==> src/rtl/cache_tag_ctrl_4way.sv <==
// Tag store and lookup/miss controller for a 4-way set-associative cache.
// Holds per-set tags, invalid bits and tree-PLRU state; refills victim ways after memory fetch.
module cache_tag_ctrl_4way #(
  parameter int TAG_W = 12,
  parameter int IDX_W = 2
) (
  input  logic                   clk,
  input  logic                   rst,
  input  logic                   req_valid,
  output logic                   req_ready,
  input  logic [TAG_W+IDX_W-1:0] req_addr,
  output logic [TAG_W-1:0]       tag_w0,
  output logic [TAG_W-1:0]       tag_w1,
  output logic [TAG_W-1:0]       tag_w2,
  output logic [TAG_W-1:0]       tag_w3,
  output logic                   inv_w0,
  output logic                   inv_w1,
  output logic                   inv_w2,
  output logic                   inv_w3,
  output logic [TAG_W-1:0]       cmp_addr,
  input  logic                   hit_in,
  input  logic [1:0]             hit_way_in,
  output logic                   mem_req,
  output logic [TAG_W+IDX_W-1:0] mem_addr,
  input  logic                   mem_ack,
  output logic                   resp_valid,
  output logic                   resp_hit,
  output logic [1:0]             resp_way
);

  localparam int AW    = TAG_W + IDX_W;
  localparam int NSETS = 1 << IDX_W;

  typedef enum logic [2:0] {
    IDLE,
    LOOKUP,
    MISS,
    FILL,
    RESP
  } state_t;

  state_t state, state_nxt;

  logic [AW-1:0]    lat_addr;
  logic [IDX_W-1:0] set_idx;
  logic [TAG_W-1:0] lat_tag;
  logic             hit_r;
  logic [1:0]       way_r;

  logic [TAG_W-1:0] tag_mem  [NSETS][4];
  logic [3:0]       inv_mem  [NSETS];
  logic [2:0]       plru_mem [NSETS];

  logic [3:0]       cur_inv;
  logic [2:0]       cur_plru;
  logic [1:0]       victim;
  logic             plru_we;
  logic [1:0]       plru_way;
  logic             fill_we;

  assign set_idx  = lat_addr[IDX_W-1:0];
  assign lat_tag  = lat_addr[AW-1:IDX_W];
  assign cur_inv  = inv_mem[set_idx];
  assign cur_plru = plru_mem[set_idx];

  assign tag_w0   = tag_mem[set_idx][0];
  assign tag_w1   = tag_mem[set_idx][1];
  assign tag_w2   = tag_mem[set_idx][2];
  assign tag_w3   = tag_mem[set_idx][3];
  assign inv_w0   = cur_inv[0];
  assign inv_w1   = cur_inv[1];
  assign inv_w2   = cur_inv[2];
  assign inv_w3   = cur_inv[3];
  assign cmp_addr = lat_tag;
  assign mem_addr = lat_addr;
  assign resp_hit = hit_r;
  assign resp_way = way_r;

  // Point the tree away from the way just used: root to the other half, pair bit to the sibling.
  function automatic logic [2:0] plru_touch(input logic [2:0] bits, input logic [1:0] way);
    logic [2:0] r;
    r = bits;
    case (way)
      2'd0: begin r[0] = 1'b1; r[1] = 1'b1; end
      2'd1: begin r[0] = 1'b1; r[1] = 1'b0; end
      2'd2: begin r[0] = 1'b0; r[2] = 1'b1; end
      default: begin r[0] = 1'b0; r[2] = 1'b0; end
    endcase
    return r;
  endfunction

  // Lowest-index invalid way wins; the descending loop lets lower ways overwrite higher ones.
  always_comb begin
    // NOTE: every combinational output gets a default first so no path can infer a latch.
    victim = cur_plru[0] ? (cur_plru[2] ? 2'd3 : 2'd2) : (cur_plru[1] ? 2'd1 : 2'd0);
    for (int w = 3; w >= 0; w--) begin
      if (cur_inv[w]) victim = 2'(w);
    end
  end

  always_comb begin
    state_nxt  = state;
    req_ready  = 1'b0;
    mem_req    = 1'b0;
    resp_valid = 1'b0;
    plru_we    = 1'b0;
    plru_way   = way_r;
    fill_we    = 1'b0;
    case (state)
      IDLE: begin
        req_ready = 1'b1;
        if (req_valid) state_nxt = LOOKUP;
      end
      LOOKUP: begin
        if (hit_in) begin
          plru_we   = 1'b1;
          plru_way  = hit_way_in;
          state_nxt = RESP;
        end else begin
          state_nxt = MISS;
        end
      end
      MISS: begin
        mem_req = 1'b1;
        if (mem_ack) state_nxt = FILL;
      end
      FILL: begin
        fill_we   = 1'b1;
        plru_we   = 1'b1;
        state_nxt = RESP;
      end
      RESP: begin
        resp_valid = 1'b1;
        state_nxt  = IDLE;
      end
      default: state_nxt = IDLE;
    endcase
  end

  always_ff @(posedge clk or posedge rst) begin
    if (rst) begin
      state    <= IDLE;
      lat_addr <= '0;
      hit_r    <= 1'b0;
      way_r    <= 2'd0;
    end else begin
      // NOTE: sequential state uses non-blocking assignments so all registers update from pre-edge values.
      state <= state_nxt;
      if (state == IDLE && req_valid) lat_addr <= req_addr;
      if (state == LOOKUP) begin
        hit_r <= hit_in;
        way_r <= hit_in ? hit_way_in : victim;
      end
    end
  end

  // NOTE: the tag/valid/PLRU store is reset on purpose: a cold cache must start with every way
  // invalid, so these arrays are flops with async clear rather than an uninitialised RAM.
  always_ff @(posedge clk or posedge rst) begin
    if (rst) begin
      for (int s = 0; s < NSETS; s++) begin
        inv_mem[s]  <= '1;
        plru_mem[s] <= '0;
        for (int w = 0; w < 4; w++) tag_mem[s][w] <= '0;
      end
    end else begin
      if (fill_we) begin
        tag_mem[set_idx][way_r] <= lat_tag;
        inv_mem[set_idx][way_r] <= 1'b0;
      end
      if (plru_we) plru_mem[set_idx] <= plru_touch(cur_plru, plru_way);
    end
  end

endmodule
==> config.mk <==
export PLATFORM = asap7
export DESIGN_NAME = cache_tag_ctrl_4way
export DESIGN_NICKNAME = d
export VERILOG_FILES = /design/src/rtl/cache_tag_ctrl_4way.sv
export SDC_FILE = /design/constraint.sdc
export NUM_CORES = 1
export LEC_CHECK = 0
export BUFFER_PORTS_ARGS = -buffer_cell BUFx3_ASAP7_75t_R
export CAP_MARGIN = 0
export CORE_ASPECT_RATIO = 1.2
export CORE_UTILIZATION = 35
export CORNER = BC
export CTS_CLUSTER_DIAMETER = 10
export DETAILED_ROUTE_END_ITERATION = 6
export GPL_TIMING_DRIVEN = 0
export PLACE_DENSITY = 0.59
export RECOVER_POWER = 100
export SETUP_SLACK_MARGIN = 30.0
export SYNTH_ARGS = -nofsm -noshare
export SYNTH_HDL_FRONTEND = slang
export SYNTH_SLANG_ARGS = --single-unit
export TNS_END_PERCENT = 100
==> constraint.sdc <==
# times in ps, capacitances in fF
create_clock -name clk -period 735 [get_ports clk]
set_input_delay 36.75 -clock clk [delete_from_list [all_inputs] [get_ports clk]]
set_output_delay 36.75 -clock clk [all_outputs]
set_load 2 [all_outputs]
==> summary.md, run 1 <==
| Metric | Value |
|---|---|
| Routed length on M4 | `around 410 µm` |
| Starting density of the core | `0.3517` |
| Worst IR drop on VDD | `approximately 2.9 mV` |
| Hold-fix buffer count after cts | `38` |
| Switching power total | `between 1 and 1.5 mW` |
| Maximum number of pins on one net before global-route repair | `58` |
| Ratio of cells with drive above 1 in the final layout | `0.3819` |
| Antenna-violating nets left | `0` |
| Maximum fanout along the worst path | `10` |
| Reg power frac | `0.305` |
| Largest area contributor in the netlist | `DFFASRHQNx1_ASAP7_75t_R` |
| Fin area | `about 210 µm²` |
| Nature of the critical path endpoint | `primary output` |
| Share of the core filled with cells | `0.4125` |
| Overall power after layout | `2.569 mW` |
| Number of buffers created by CTS | `15` |
| Top-area cell type share of the netlist area | `0.5023` |
| Maximum buffer depth of the clock tree | `3` |
| Worst Tran Pin Value | `approximately 220 ps` |
| Die Height | `around 27 µm` |
| Dominant synthesized flop cell | `DFFASRHQNx1_ASAP7_75t_R` |
| Per-cell via count in the routed design | `around 7.3` |
| Switching part of the total power | `0.4043` |
| Run status | `complete, no violations` |
| Routed WL | `5.062 mm` |
| H-tree level count | `1` |
| Fraction of registers with async set/reset | `1.000` |
| MaxCap Viol Count | `0` |
| XOR/XNOR Fraction of Synth Area | `0` |
| Static leakage power | `101.5 nW` |
| Wire length on M2 | `between 1.5 and 2 mm` |
| Number of sinks on the clock net | `240` |
| Sequential standard cell area | `slightly above 90 µm²` |
| Leading cell types by total area after synthesis | `DFFASRHQNx1_ASAP7_75t_R, OA21x2_ASAP7_75t_R, NAND2x1_ASAP7_75t_R, AO21x1_ASAP7_75t_R, OA211x2_ASAP7_75t_R` |
| Area of the multi-input gates | `76.24 µm²` |
| Row count | `92` |
| Count of pins over their slew limit | `0` |
| Post-placement cell area | `207.7 µm²` |
| Required time at the endpoint of the critical path | `about 700 ps` |
| Combinational Power Share | `0.542` |
| WS Path Type | `reg -> out` |
| IO Port Bufs | `approximately 100` |
| Crit share post-route | `0.4638` |
| Final number of setup-violating endpoints | `0` |
| Clk pwr share | `0.152` |
| Summed negative setup slack over all endpoints | `0 ps` |
| Dominant combinational cell family by area after synthesis | `compound AO/OA/AOI/OAI gates` |
| CTS Root Buffer Type | `BUFx8_ASAP7_75t_R` |
| Sequential cell area fraction in the yosys report | `0.5023` |
| Cell area power density | `between 10000 and 15000 nW/µm²` |
| Compound-Gate Fraction of Synth Area | `0.2586` |
| Die Area | `612.9 µm²` |
| Later-pin clock latency in the skew report | `~65 ps` |
| Warnings from Yosys | `1` |
| Clk slew on worst S/H paths | `~18 ps` |
| Core footprint | `between 500 and 600 µm²` |
| First-pass GRT wire length | `approximately 7.4 mm` |
| Post-synthesis share of cell area spent on and, or, nand and nor gates | `0.1657` |
| Element type at the critical path start | `flop` |
| Yosys reg bits | `240` |
| Overall fraction of global-route tracks in use | `0.09812` |
| Cell-internal power | `about 1.5 mW` |
| Via count | `roughly 13000` |
| Fin. Hold Viols | `0` |
| First-pass detailed-route iteration total | `4` |
| Share of synthesized cell area in full adder, half adder and majority cells | `0` |
| Sum of net half-perimeters after detailed placement | `roughly 3.4 mm` |
| Shortest period the worst path allows | `~340 ps` |
| Worst min-delay path category | `in -> reg` |
| Quantity of gates resized following cts | `0` |
| Clk_skew | `approximately 6.7 ps` |
| First DRT Iteration DRCs | `between 200 and 300` |
| Vias in the first global route | `11740` |
| Nets@finish | `approximately 1700` |
| Mean instance size in the synthesized netlist | `between 0.1 and 0.15 µm²` |
| Unrepaired setup endpoints after global routing | `false` |
| Fill cell count | `between 2000 and 3000` |
| Width of the chip | `around 23 µm` |
| I/O pin count | `105` |
| Postcts setup bufs | `0` |
| Clock tree from TritonCTS | `built` |
| Slew margin rel. | `0.3028` |
| Relative area change from synthesis to final layout | `17.31%` |
| Fmax achieved | `between 2 and 3 GHz` |
| Routed len/inst | `around 2.8 µm` |
| Distinct cell type count of the synthesized netlist | `30` |
| # DRC | `0` |
| Overflow left after global routing | `0` |
| Routed length on M3 | `around 2.7 mm` |
| Area of the mapped netlist | `181.1 µm²` |
| ANT cells | `0` |
| Final weighted congestion in routability-driven placement | `approximately 0.56` |
| Endpoint arrival time on the critical path | `about 300 ps` |
| Count of mapped cells out of synthesis | `roughly 1200` |
[worst max-delay path, stage by stage, from the launching register on]
cell and delay (ps):
DFFASRHQNx1_ASAP7_75t_R 39, BUFx2_ASAP7_75t_R 23, BUFx2_ASAP7_75t_R 29, BUFx2_ASAP7_75t_R 30, BUFx2_ASAP7_75t_R 38, NAND2x1_ASAP7_75t_R 9
OA211x2_ASAP7_75t_R 27, AO21x1_ASAP7_75t_R 19, BUFx2_ASAP7_75t_R 17
[cell usage after synthesis (2+ instances only)]
library cell	n
BUFx3_ASAP7_75t_R	23
INVx2_ASAP7_75t_R	4
AO21x1_ASAP7_75t_R	113
NOR2x1_ASAP7_75t_R	13
NAND2x2_ASAP7_75t_R	8
AOI21x1_ASAP7_75t_R	9
DFFASRHQNx1_ASAP7_75t_R	240
OR4x1_ASAP7_75t_R	2
OA21x2_ASAP7_75t_R	218
OA211x2_ASAP7_75t_R	60
OR2x2_ASAP7_75t_R	51
AND4x1_ASAP7_75t_R	5
AO21x2_ASAP7_75t_R	2
OAI21x1_ASAP7_75t_R	50
NAND2x1_ASAP7_75t_R	230
AND2x2_ASAP7_75t_R	10
AND3x1_ASAP7_75t_R	7
BUFx2_ASAP7_75t_R	76
INVx1_ASAP7_75t_R	83
AND2x4_ASAP7_75t_R	2
OR3x1_ASAP7_75t_R	6
BUFx6f_ASAP7_75t_R	10
[area by class of cell]
| cell class | count | area share |
|---|---|---|
| tie cells | 240 | 0.04940 |
| inverters | 87 | 0.01798 |
| multi-input cells | 791 | 0.3588 |
| repair buffers | 148 | 0.05242 |
| flip-flops and latches | 240 | 0.4282 |
| clock inverters | 4 | 0.004186 |
| clock buffers | 21 | 0.02511 |
| plain buffers | 111 | 0.03870 |
| well taps | 184 | 0.02525 |
[placed cells by master (no fill, tap or decap), types with 5 or more instances in the layout]
cell type                  n
AND2x2_ASAP7_75t_R        12
BUFx16f_ASAP7_75t_R       12
OA21x2_ASAP7_75t_R       218
AOI21x1_ASAP7_75t_R        9
TIEHIx1_ASAP7_75t_R      240
AND4x1_ASAP7_75t_R         5
OR3x1_ASAP7_75t_R          6
OR2x2_ASAP7_75t_R         51
BUFx8_ASAP7_75t_R          5
OA211x2_ASAP7_75t_R       60
BUFx3_ASAP7_75t_R         25
NAND2x1_ASAP7_75t_R      238
NOR2x1_ASAP7_75t_R        13
BUFx2_ASAP7_75t_R        234
OAI21x1_ASAP7_75t_R       50
AND3x1_ASAP7_75t_R         7
AO21x1_ASAP7_75t_R       115
INVx1_ASAP7_75t_R         86
DFFASRHQNx1_ASAP7_75t_R  240
[worst paths after layout]
kind,start,to,slack [ps],depth (start not counted)
hold reg to reg,inv_mem[8],inv_mem[8],38,1
max in group asynchronous,rst,tag_mem[178],406,7
min in group asynchronous,rst,tag_mem[146],29,4
setup / recovery,mem_addr[1],tag_w1[2],394,8
setup reg to reg,mem_addr[1],tag_mem[80],446,7
hold / removal,hit_in,resp_hit,4,4
[per-layer routing]
metal / GRT usage / part of all wire / up-vias
M1: - / - / 4617
M2: 0.2336 / 0.38 / 7843
M3: 0.2132 / 0.52 / 830
M4: 0.01485 / 0.081 / 101
M5: 0.01415 / 0.017 / 0
M6: 0 / 0 / 0
M7: 0 / 0 / -
[per-stage QoR]
stage / hold WS [ps] / std cells / setup slack, ps
finish: 4.053 / 1826 / 394.1
global route: 3.097 / 1826 / 383.1
CTS: 0.03098 / 1825 / 414.4
detailed placement: 37.53 / 1762 / 483.9
global placement: 37.04 / 1757 / -144.6
floorplan: 36.07 / 1469 / 60.66
[cell families after synthesis]
| kind of cell | Yosys count |
|---|---|
| AOI/OAI and AO/OA | 456 |
| DFF | 240 |
| buffers and inverters | 198 |
| and+or+nand+nor | 335 |
| other | 1 |
[power by group through the flow]
| stage | sequential [mW] | clock, mW | combinational, mW |
|---|---|---|---|
| 6_report | 0.785 | 0.391 | 1.39 |
| 5_1_grt | 0.794 | 0.408 | 1.45 |
| 4_1_cts | 0.786 | 0.394 | 1.46 |
| 3_5_place_dp | 0.795 | 0 | 1.45 |
| 3_3_place_gp | 0.803 | 0 | 1.44 |
| 2_1_floorplan | 0.789 | 0 | 1.07 |
[sequential cells by signal (all words and copies together) (netlist names)]
name and flops:
inv_mem 16, mem_addr 14, plru_mem 12, resp_hit 1
resp_way 2, state 3, tag_mem 192
(Power assumes the default switching activity.)
==> run 2, diff against run 1 <==
--- a/config.mk
+++ b/config.mk
@@ -13,7 +13,7 @@
 export CTS_CLUSTER_DIAMETER = 10
 export DETAILED_ROUTE_END_ITERATION = 6
 export GPL_TIMING_DRIVEN = 0
-export PLACE_DENSITY = 0.59
+export PLACE_DENSITY = 0.61
 export RECOVER_POWER = 100
 export SETUP_SLACK_MARGIN = 30.0
 export SYNTH_ARGS = -nofsm -noshare
==> constraint.sdc (replaced) <==
# times in ps, capacitances in fF
create_clock -name clk -period 290 [get_ports clk]
set_input_delay 14.5 -clock clk [delete_from_list [all_inputs] [get_ports clk]]
set_output_delay 14.5 -clock clk [all_outputs]
set_load 2 [all_outputs]
==> run 2 against run 1 <==
The run now ends with slew limit unresolved. Critical endpoint is now tag_w0[2]. Critical path depth fell by 1. Clock power rose to 2.6 times the previous value. Combinational power rose to 2.7 times the previous value. Setup slack got worse by 370 ps.
==> summary.md, run 2 (same netlist as run 1, synthesis figures left out) <==
| Metric | Value |
|---|---|
| Ratio of cells with drive above 1 in the final layout | `0.3994 (was 0.3819)` |
| MaxCap Viol Count | `0 (unchanged)` |
| Routed length on M3 | `2.633 mm (was 2.653 mm)` |
| Area of the multi-input gates | `76.24 µm² (unchanged)` |
| Endpoint arrival time on the critical path | `254 ps (was 304 ps)` |
| Row count | `92 (unchanged)` |
| Clk slew on worst S/H paths | `14 ps (was 18 ps)` |
| Relative area change from synthesis to final layout | `20.77% (was 17.31%)` |
| Overall fraction of global-route tracks in use | `0.09682 (was 0.09812)` |
| Reg power frac | `0.293 (was 0.305)` |
| Clk pwr share | `0.148 (was 0.152)` |
| Element type at the critical path start | `flop (unchanged)` |
| Width of the chip | `22.77 µm (unchanged)` |
| Ordered cell list for the critical path | `BUFx6f > BUFx12f > INVx1 > BUFx2 > OAI21x1 > AO21x1 > BUFx2 (was BUFx2 > BUFx2 > BUFx2 > BUFx2 > NAND2x1 > OA211x2 > AO21x1 > BUFx2)` |
| Setup crit start | `mem_addr[1] (unchanged)` |
| CTS Root Buffer Type | `BUFx8_ASAP7_75t_R (unchanged)` |
| Count of pins over their slew limit | `72 (was 0)` |
| Core footprint | `515.1 µm² (unchanged)` |
| Switching power total | `2.678 mW (was 1.038 mW)` |
| Number of buffers created by CTS | `15 (unchanged)` |
| Routed len/inst | `2.687 µm (was 2.772 µm)` |
| Fin. Hold Viols | `0 (unchanged)` |
| Number of flip-flops in the largest register | `192 (unchanged)` |
| Sum of net half-perimeters after detailed placement | `3.394 mm (was 3.441 mm)` |
| First-pass detailed-route iteration total | `4 (unchanged)` |
| First DRT Iteration DRCs | `222 (was 294)` |
| Maximum number of pins on one net before global-route repair | `89 (was 58)` |
| Unrepaired setup endpoints after global routing | `true (was false)` |
| Maximum buffer depth of the clock tree | `3 (unchanged)` |
| Nets@finish | `1703 (was 1655)` |
| Later-pin clock latency in the skew report | `66 ps (was 65 ps)` |
| Number of sinks on the clock net | `240 (unchanged)` |
| IO Port Bufs | `104 (unchanged)` |
| # DRC | `0 (unchanged)` |
| First-pass GRT wire length | `7.264 mm (was 7.354 mm)` |
| Post-placement cell area | `207.1 µm² (was 207.7 µm²)` |
| Worst min-delay path category | `in -> reg (unchanged)` |
| Reg-to-reg setup timing slack | `28 ps (was 446 ps)` |
| Worst IR drop on VDD | `7.139 mV (was 2.865 mV)` |
| Cell area power density | `31030 nW/µm² (was 12090 nW/µm²)` |
| I/O pin count | `105 (unchanged)` |
| Worst flop-to-flop path endpoint | `tag_mem[75] (was tag_mem[80])` |
| Routed WL | `5.036 mm (was 5.062 mm)` |
| Fmax achieved | `roughly 3.7 GHz` |
| Vias in the first global route | `11860 (was 11740)` |
| Overflow left after global routing | `0 (unchanged)` |
| Sequential standard cell area | `90.98 µm² (unchanged)` |
| Clk_skew | `5.588 ps (was 6.687 ps)` |
| Worst Reg2Reg Path Length in Cells | `8 (was 7)` |
| Summed negative setup slack over all endpoints | `0 ps (unchanged)` |
| Crit-path most repeated cell | `BUFx2_ASAP7_75t_R (unchanged)` |
| Nature of the critical path endpoint | `primary output (unchanged)` |
| Fill cell count | `2591 (was 2650)` |
| Maximum fanout along the worst path | `10 (unchanged)` |
| ANT cells | `0 (unchanged)` |
| Fin area | `218.8 µm² (was 212.5 µm²)` |
| Slowest-stage cell, CP | `DFFASRHQNx1_ASAP7_75t_R (unchanged)` |
| Static leakage power | `107.3 nW (was 101.5 nW)` |
| Per-cell via count in the routed design | `7.196 (was 7.334)` |
| Run status | `finished with violations (was complete, no violations)` |
| H-tree level count | `1 (unchanged)` |
| WS Path Type | `reg -> out (unchanged)` |
| Critical path endpoint | `tag_w0[2] (was tag_w1[2])` |
| Largest stage delay on the critical path | `43 ps (was 39 ps)` |
| Most frequent cells in the layout | `DFFASRHQNx1_ASAP7_75t_R, TIEHIx1_ASAP7_75t_R, NAND2x1_ASAP7_75t_R (unchanged)` |
| Crit share post-route | `0.9263` |
| Wire length on M2 | `1.838 mm (was 1.910 mm)` |
| Worst Tran Pin Value | `373.6 ps (was 223.1 ps)` |
| Final weighted congestion in routability-driven placement | `0.5682 (was 0.5625)` |
| Switching part of the total power | `0.3945 (was 0.4043)` |
| Required time at the endpoint of the critical path | `276 ps (was 698 ps)` |
| Via count | `13490 (was 13390)` |
| Shortest period the worst path allows | `approximately 270 ps` |
| Slew margin rel. | `-0.1676 (was 0.3028)` |
| Final number of setup-violating endpoints | `0 (unchanged)` |
| Routed length on M4 | `476 µm (was 412 µm)` |
| Cell-internal power | `4.110 mW (was 1.530 mW)` |
| Die Area | `612.9 µm² (unchanged)` |
| Starting density of the core | `0.3517 (unchanged)` |
| Antenna-violating nets left | `0 (unchanged)` |
| Combinational Power Share | `0.559 (was 0.542)` |
| Register with the most flip-flops | `tag_mem (unchanged)` |
| Source of the worst register-to-register timing path | `mem_addr[1] (unchanged)` |
| Failing checks | `slew limit` |
| Clock tree from TritonCTS | `built (unchanged)` |
| Die Height | `26.92 µm (unchanged)` |
==> run 2: changes by cell type in the layout (fill, tap and decap cells not counted) <==
cell / delta
INVx4_ASAP7_75t_R: -1
BUFx8_ASAP7_75t_R: -1
BUFx2_ASAP7_75t_R: -5
INVx8_ASAP7_75t_R: +1
BUFx4f_ASAP7_75t_R: +6
BUFx6f_ASAP7_75t_R: +7
BUFx3_ASAP7_75t_R: +30
INVx3_ASAP7_75t_R: +2
CKINVDCx6p67_ASAP7_75t_R: -2
BUFx12_ASAP7_75t_R: +1
BUFx12f_ASAP7_75t_R: +9
CKINVDCx11_ASAP7_75t_R: +1
==> run 2: what timing repair did <==
item                                   CTS  global route
hold buffers                            73             1
gates resized for setup                 58            22
setup buffers                            6             1
gates cloned                             3             5
setup endpoints to repair               48            46
endpoints found under the hold margin  155             1
==> run 2: power by group through the flow <==
stage                     Sequential [mW]  Clock [mW]  Combinational (mW)
final                                1.99        1.00                3.79
after global routing                 2.01        1.04                3.94
after CTS                            1.99        1.01                3.90
after detailed placement             2.02           0                3.64
after global placement               2.02           0                3.62
after floorplan                      1.99           0                2.70
==> run 2: worst min-delay path by stage <==
| stage | cells past startpoint | end | slack [ps] | startpoint |
|---|---|---|---|---|
| 2_1_floorplan | 2 | resp_hit | 19 | hit_in |
| 5_1_grt | 5 | resp_way[1] | 4 | hit_way_in[1] |
| 3_3_place_gp | 2 | mem_addr[2] | 30 | req_addr[2] |
| 3_5_place_dp | 2 | tag_mem[108] | 22 | rst |
| 6_report | 5 | resp_way[1] | 5 | hit_way_in[1] |
| 4_1_cts | 5 | mem_addr[11] | 0.08 | req_addr[11] |
==> run 2: cell type report <==
class	count	share of cell area
Sequential cell	240	0.4159
Multi-Input combinational cell	791	0.3485
Timing Repair Buffer	196	0.06964
Buffer	111	0.04818
Tie cell	240	0.04798
Tap cell	184	0.02453
Clock buffer	20	0.02433
Inverter	87	0.01746
Clock inverter	5	0.003532
==> run 2: stage by stage <==
step | worst slack [ps] | instances | hold WS (ps) | util | total power [mW]
after floorplan | 58.44 | 1469 | 19.34 | - | 4.689
after global placement | -44.69 | 1757 | 29.96 | 0.4001 | 5.643
after detailed placement | 59.43 | 1760 | 22.14 | 0.4020 | 5.655
after CTS | 28.73 | 1867 | 0.07631 | 0.4299 | 6.898
after global routing | 13.66 | 1874 | 3.597 | 0.4247 | 7.001
final | 21.37 | 1874 | 4.919 | 0.4247 | 6.789
==> run 2: metal layers <==
layer	vias to the layer above	share of wire	GRT usage
M7	-	0	0
M6	0	0	0
M5	0	0.017	0.01539
M4	79	0.095	0.01593
M3	854	0.52	0.2106
M2	7839	0.36	0.2275
M1	4713	-	-
==> run 2: worst max-delay path: cells and delay by family, from the launching register on <==
kind / cells / cell delay [ps]
flops: 1 / 43
buf+inv: 5 / 115
compound gates: 2 / 30
==> run 3, diff against run 2 <==
--- a/config.mk
+++ b/config.mk
@@ -13,7 +13,6 @@
 export CTS_CLUSTER_DIAMETER = 10
 export DETAILED_ROUTE_END_ITERATION = 6
 export GPL_TIMING_DRIVEN = 0
-export PLACE_DENSITY = 0.61
 export RECOVER_POWER = 100
 export SETUP_SLACK_MARGIN = 30.0
 export SYNTH_ARGS = -nofsm -noshare
==> run 3 against run 2 <==
The flow now finishes without violations. Cell count decreased by 0.27%. Core utilization decreased by 0.068 points. Register-to-register slack improved by 3 ps. Global-route usage increased by 0.098 points. Largest power group unchanged. Highest routed layer is now M6. Final area decreased by 0.16%. Critical endpoint is now tag_w1[2]. Clock power about the same. Non-clock buffer count decreased by 4. Critical path type unchanged. Via count decreased by 1.4%. Total power decreased by 0.40%. Clock-buffer cell count increased by 1. Clock skew decreased by 0.43 ps.
==> summary.md, run 3 (same netlist as run 1, synthesis figures left out) <==
| Metric | Value |
|---|---|
| Run status | `complete, no violations (was finished with violations)` |
| Reg power frac | `0.295 (was 0.293)` |
| Later-pin clock latency in the skew report | `63 ps (was 66 ps)` |
| Clk pwr share | `0.146 (was 0.148)` |
| Clock tree from TritonCTS | `built (unchanged)` |
| Maximum number of pins on one net before global-route repair | `78 (was 89)` |
| Switching part of the total power | `0.3926 (was 0.3945)` |
| Sum of net half-perimeters after detailed placement | `3.432 mm (was 3.394 mm)` |
| Per-cell via count in the routed design | `7.114 (was 7.196)` |
| Relative area change from synthesis to final layout | `20.58% (was 20.77%)` |
| Global routing M2 resource utilization | `0.2327 (was 0.2275)` |
| Fin. Hold Viols | `0 (unchanged)` |
| Number of non-filler instances in the completed layout | `1869 (was 1874)` |
| First DRT Iteration DRCs | `326 (was 222)` |
| Nature of the critical path endpoint | `primary output (unchanged)` |
| Worst Reg2Reg Path Length in Cells | `8 (unchanged)` |
| Die Height | `26.92 µm (unchanged)` |
| Minimum setup slack after placement | `61.21 ps (was 59.43 ps)` |
| Worst Tran Pin Value | `292.4 ps (was 373.6 ps)` |
| Routed len/inst | `2.703 µm (was 2.687 µm)` |
| Clk slew on worst S/H paths | `15 ps (was 14 ps)` |
| Endpoint arrival time on the critical path | `254 ps (about the same)` |
| Final weighted congestion in routability-driven placement | `0.5640 (was 0.5682)` |
| Cell-internal power | `4.107 mW (was 4.110 mW)` |
| Nets@finish | `1699 (was 1703)` |
| Slew margin rel. | `0.08621 (was -0.1676)` |
| IO Port Bufs | `104 (unchanged)` |
| M3 track utilization from global routing | `0.2110 (was 0.2106)` |
| CTS Root Buffer Type | `BUFx8_ASAP7_75t_R (unchanged)` |
| Summed negative setup slack over all endpoints | `0 ps (unchanged)` |
| Count of pins over their slew limit | `0 (was 72)` |
| Unrepaired setup endpoints after global routing | `true (unchanged)` |
| Number of cells after detailed placement | `1760 (unchanged)` |
| MaxCap Viol Count | `0 (unchanged)` |
| I/O pin count | `105 (unchanged)` |
| Overall fraction of global-route tracks in use | `0.09780 (was 0.09682)` |
| Vias in the first global route | `11930 (was 11860)` |
| Worst min-delay path category | `in -> reg (unchanged)` |
| PnR worst setup slack | `21.25 ps (was 21.37 ps)` |
| Number of flip-flops in the largest register | `192 (unchanged)` |
| Clk_skew | `5.159 ps (was 5.588 ps)` |
| Number of sinks on the clock net | `240 (unchanged)` |
| ANT cells | `0 (unchanged)` |
| Final number of setup-violating endpoints | `0 (unchanged)` |
| Combinational Power Share | `0.559 (about the same)` |
| Row count | `92 (unchanged)` |
| First-pass detailed-route iteration total | `4 (unchanged)` |
| Fmax achieved | `3.721 GHz (was 3.723 GHz)` |
| Shortest period the worst path allows | `268.7 ps (was 268.6 ps)` |
| Most frequent cells in the layout | `DFFASRHQNx1_ASAP7_75t_R, TIEHIx1_ASAP7_75t_R, NAND2x1_ASAP7_75t_R (unchanged)` |
| Fraction of M4 tracks used by global routing | `0.01491 (was 0.01593)` |
| Starting density of the core | `0.3517 (unchanged)` |
| WS Path Type | `reg -> out (unchanged)` |
| # DRC | `0 (unchanged)` |
| H-tree level count | `1 (unchanged)` |
| Hold Path Depth | `5 (unchanged)` |
| Routed WL | `5.051 mm (was 5.036 mm)` |
| Routing layer with the top usage in global route | `M2 (unchanged)` |
| Die Area | `612.9 µm² (unchanged)` |
| Overflow left after global routing | `0 (unchanged)` |
| Element type at the critical path start | `flop (unchanged)` |
| Static leakage power | `107.1 nW (was 107.3 nW)` |
| Antenna-violating nets left | `0 (unchanged)` |
| Maximum fanout along the worst path | `6 (was 10)` |
| First-pass GRT wire length | `7.343 mm (was 7.264 mm)` |
| Crit share post-route | `0.9267 (was 0.9263)` |
| Register with the most flip-flops | `tag_mem (unchanged)` |
| Cell area power density | `30960 nW/µm² (was 31030 nW/µm²)` |
| Worst IR drop on VDD | `8.579 mV (was 7.139 mV)` |
| Ratio of cells with drive above 1 in the final layout | `0.3994 (about the same)` |
| Required time at the endpoint of the critical path | `276 ps (about the same)` |
| Maximum buffer depth of the clock tree | `3 (unchanged)` |
| Via count | `13300 (was 13490)` |
| Switching power total | `2.655 mW (was 2.678 mW)` |
| Number of buffers created by CTS | `15 (unchanged)` |
| Width of the chip | `22.77 µm (unchanged)` |
| Core footprint | `515.1 µm² (unchanged)` |
[run 3: worst max-delay path, cell delays in order (launching register included)]
cell and delay [ps]:
DFFASRHQNx1_ASAP7_75t_R 40, BUFx2_ASAP7_75t_R 27, BUFx12f_ASAP7_75t_R 18, BUFx12f_ASAP7_75t_R 14, BUFx12f_ASAP7_75t_R 15, NAND2x1_ASAP7_75t_R 7, OA211x2_ASAP7_75t_R 26, AO21x1_ASAP7_75t_R 19
BUFx2_ASAP7_75t_R 17
[run 3: repair_timing]
action / CTS / global route
hold endpoints to repair: 77 / 0
setup buffers: 5 / 0
resized for setup: 59 / 16
endpoints found under the setup margin: 48 / 48
hold buffers: 73 / 0
gates cloned: 3 / 4
[run 3: power groups by stage]
stage,registers [mW],logic [mW],clock network (mW)
after floorplan,1.99,2.70,0
after global placement,2.02,3.62,0
after detailed placement,2.02,3.64,0
after global routing,2.02,3.95,1.03
after CTS,1.99,3.90,0.995
final,1.99,3.78,0.988
[run 3: per-stage QoR]
stage               instance area, µm²  power, mW  hold WS (ps)  utilization
CTS                              221.3      6.885      0.007633       0.4295
detailed placement               207.1      5.658         30.81       0.4020
global route                     218.4      6.990         2.481       0.4241
floorplan                        191.6      4.689         19.34            -
global placement                 206.1      5.646         30.78       0.4001
finish                           218.4      6.762         4.685       0.4241
[run 3: cell type report]
class / instances / area (µm²)
Fill cell: 2643 / 296.7
Sequential cell: 240 / 90.98
Multi-Input combinational cell: 791 / 76.25
Timing Repair Buffer: 192 / 14.81
Buffer: 111 / 10.70
Tie cell: 240 / 10.50
Clock buffer: 21 / 5.438
Tap cell: 184 / 5.365
Inverter: 87 / 3.849
Clock inverter: 3 / 0.5249
[run 3: final timing paths]
path / endpoint / start / slack (ps)
max: tag_w1[2] / mem_addr[1] / 21
min: mem_addr[10] / req_valid / 5
max reg2reg: tag_mem[17] / mem_addr[1] / 31
min reg2reg: inv_mem[4] / inv_mem[4] / 37
max in group asynchronous: inv_mem[7] / rst / 34
min in group asynchronous: inv_mem[1] / rst / 9
[run 3: per-layer routing]
layer	vias up	routed length, µm
M1	4704	-
M2	7730	1895
M3	774	2624
M4	86	434
M5	2	94
M6	0	2
M7	-	0
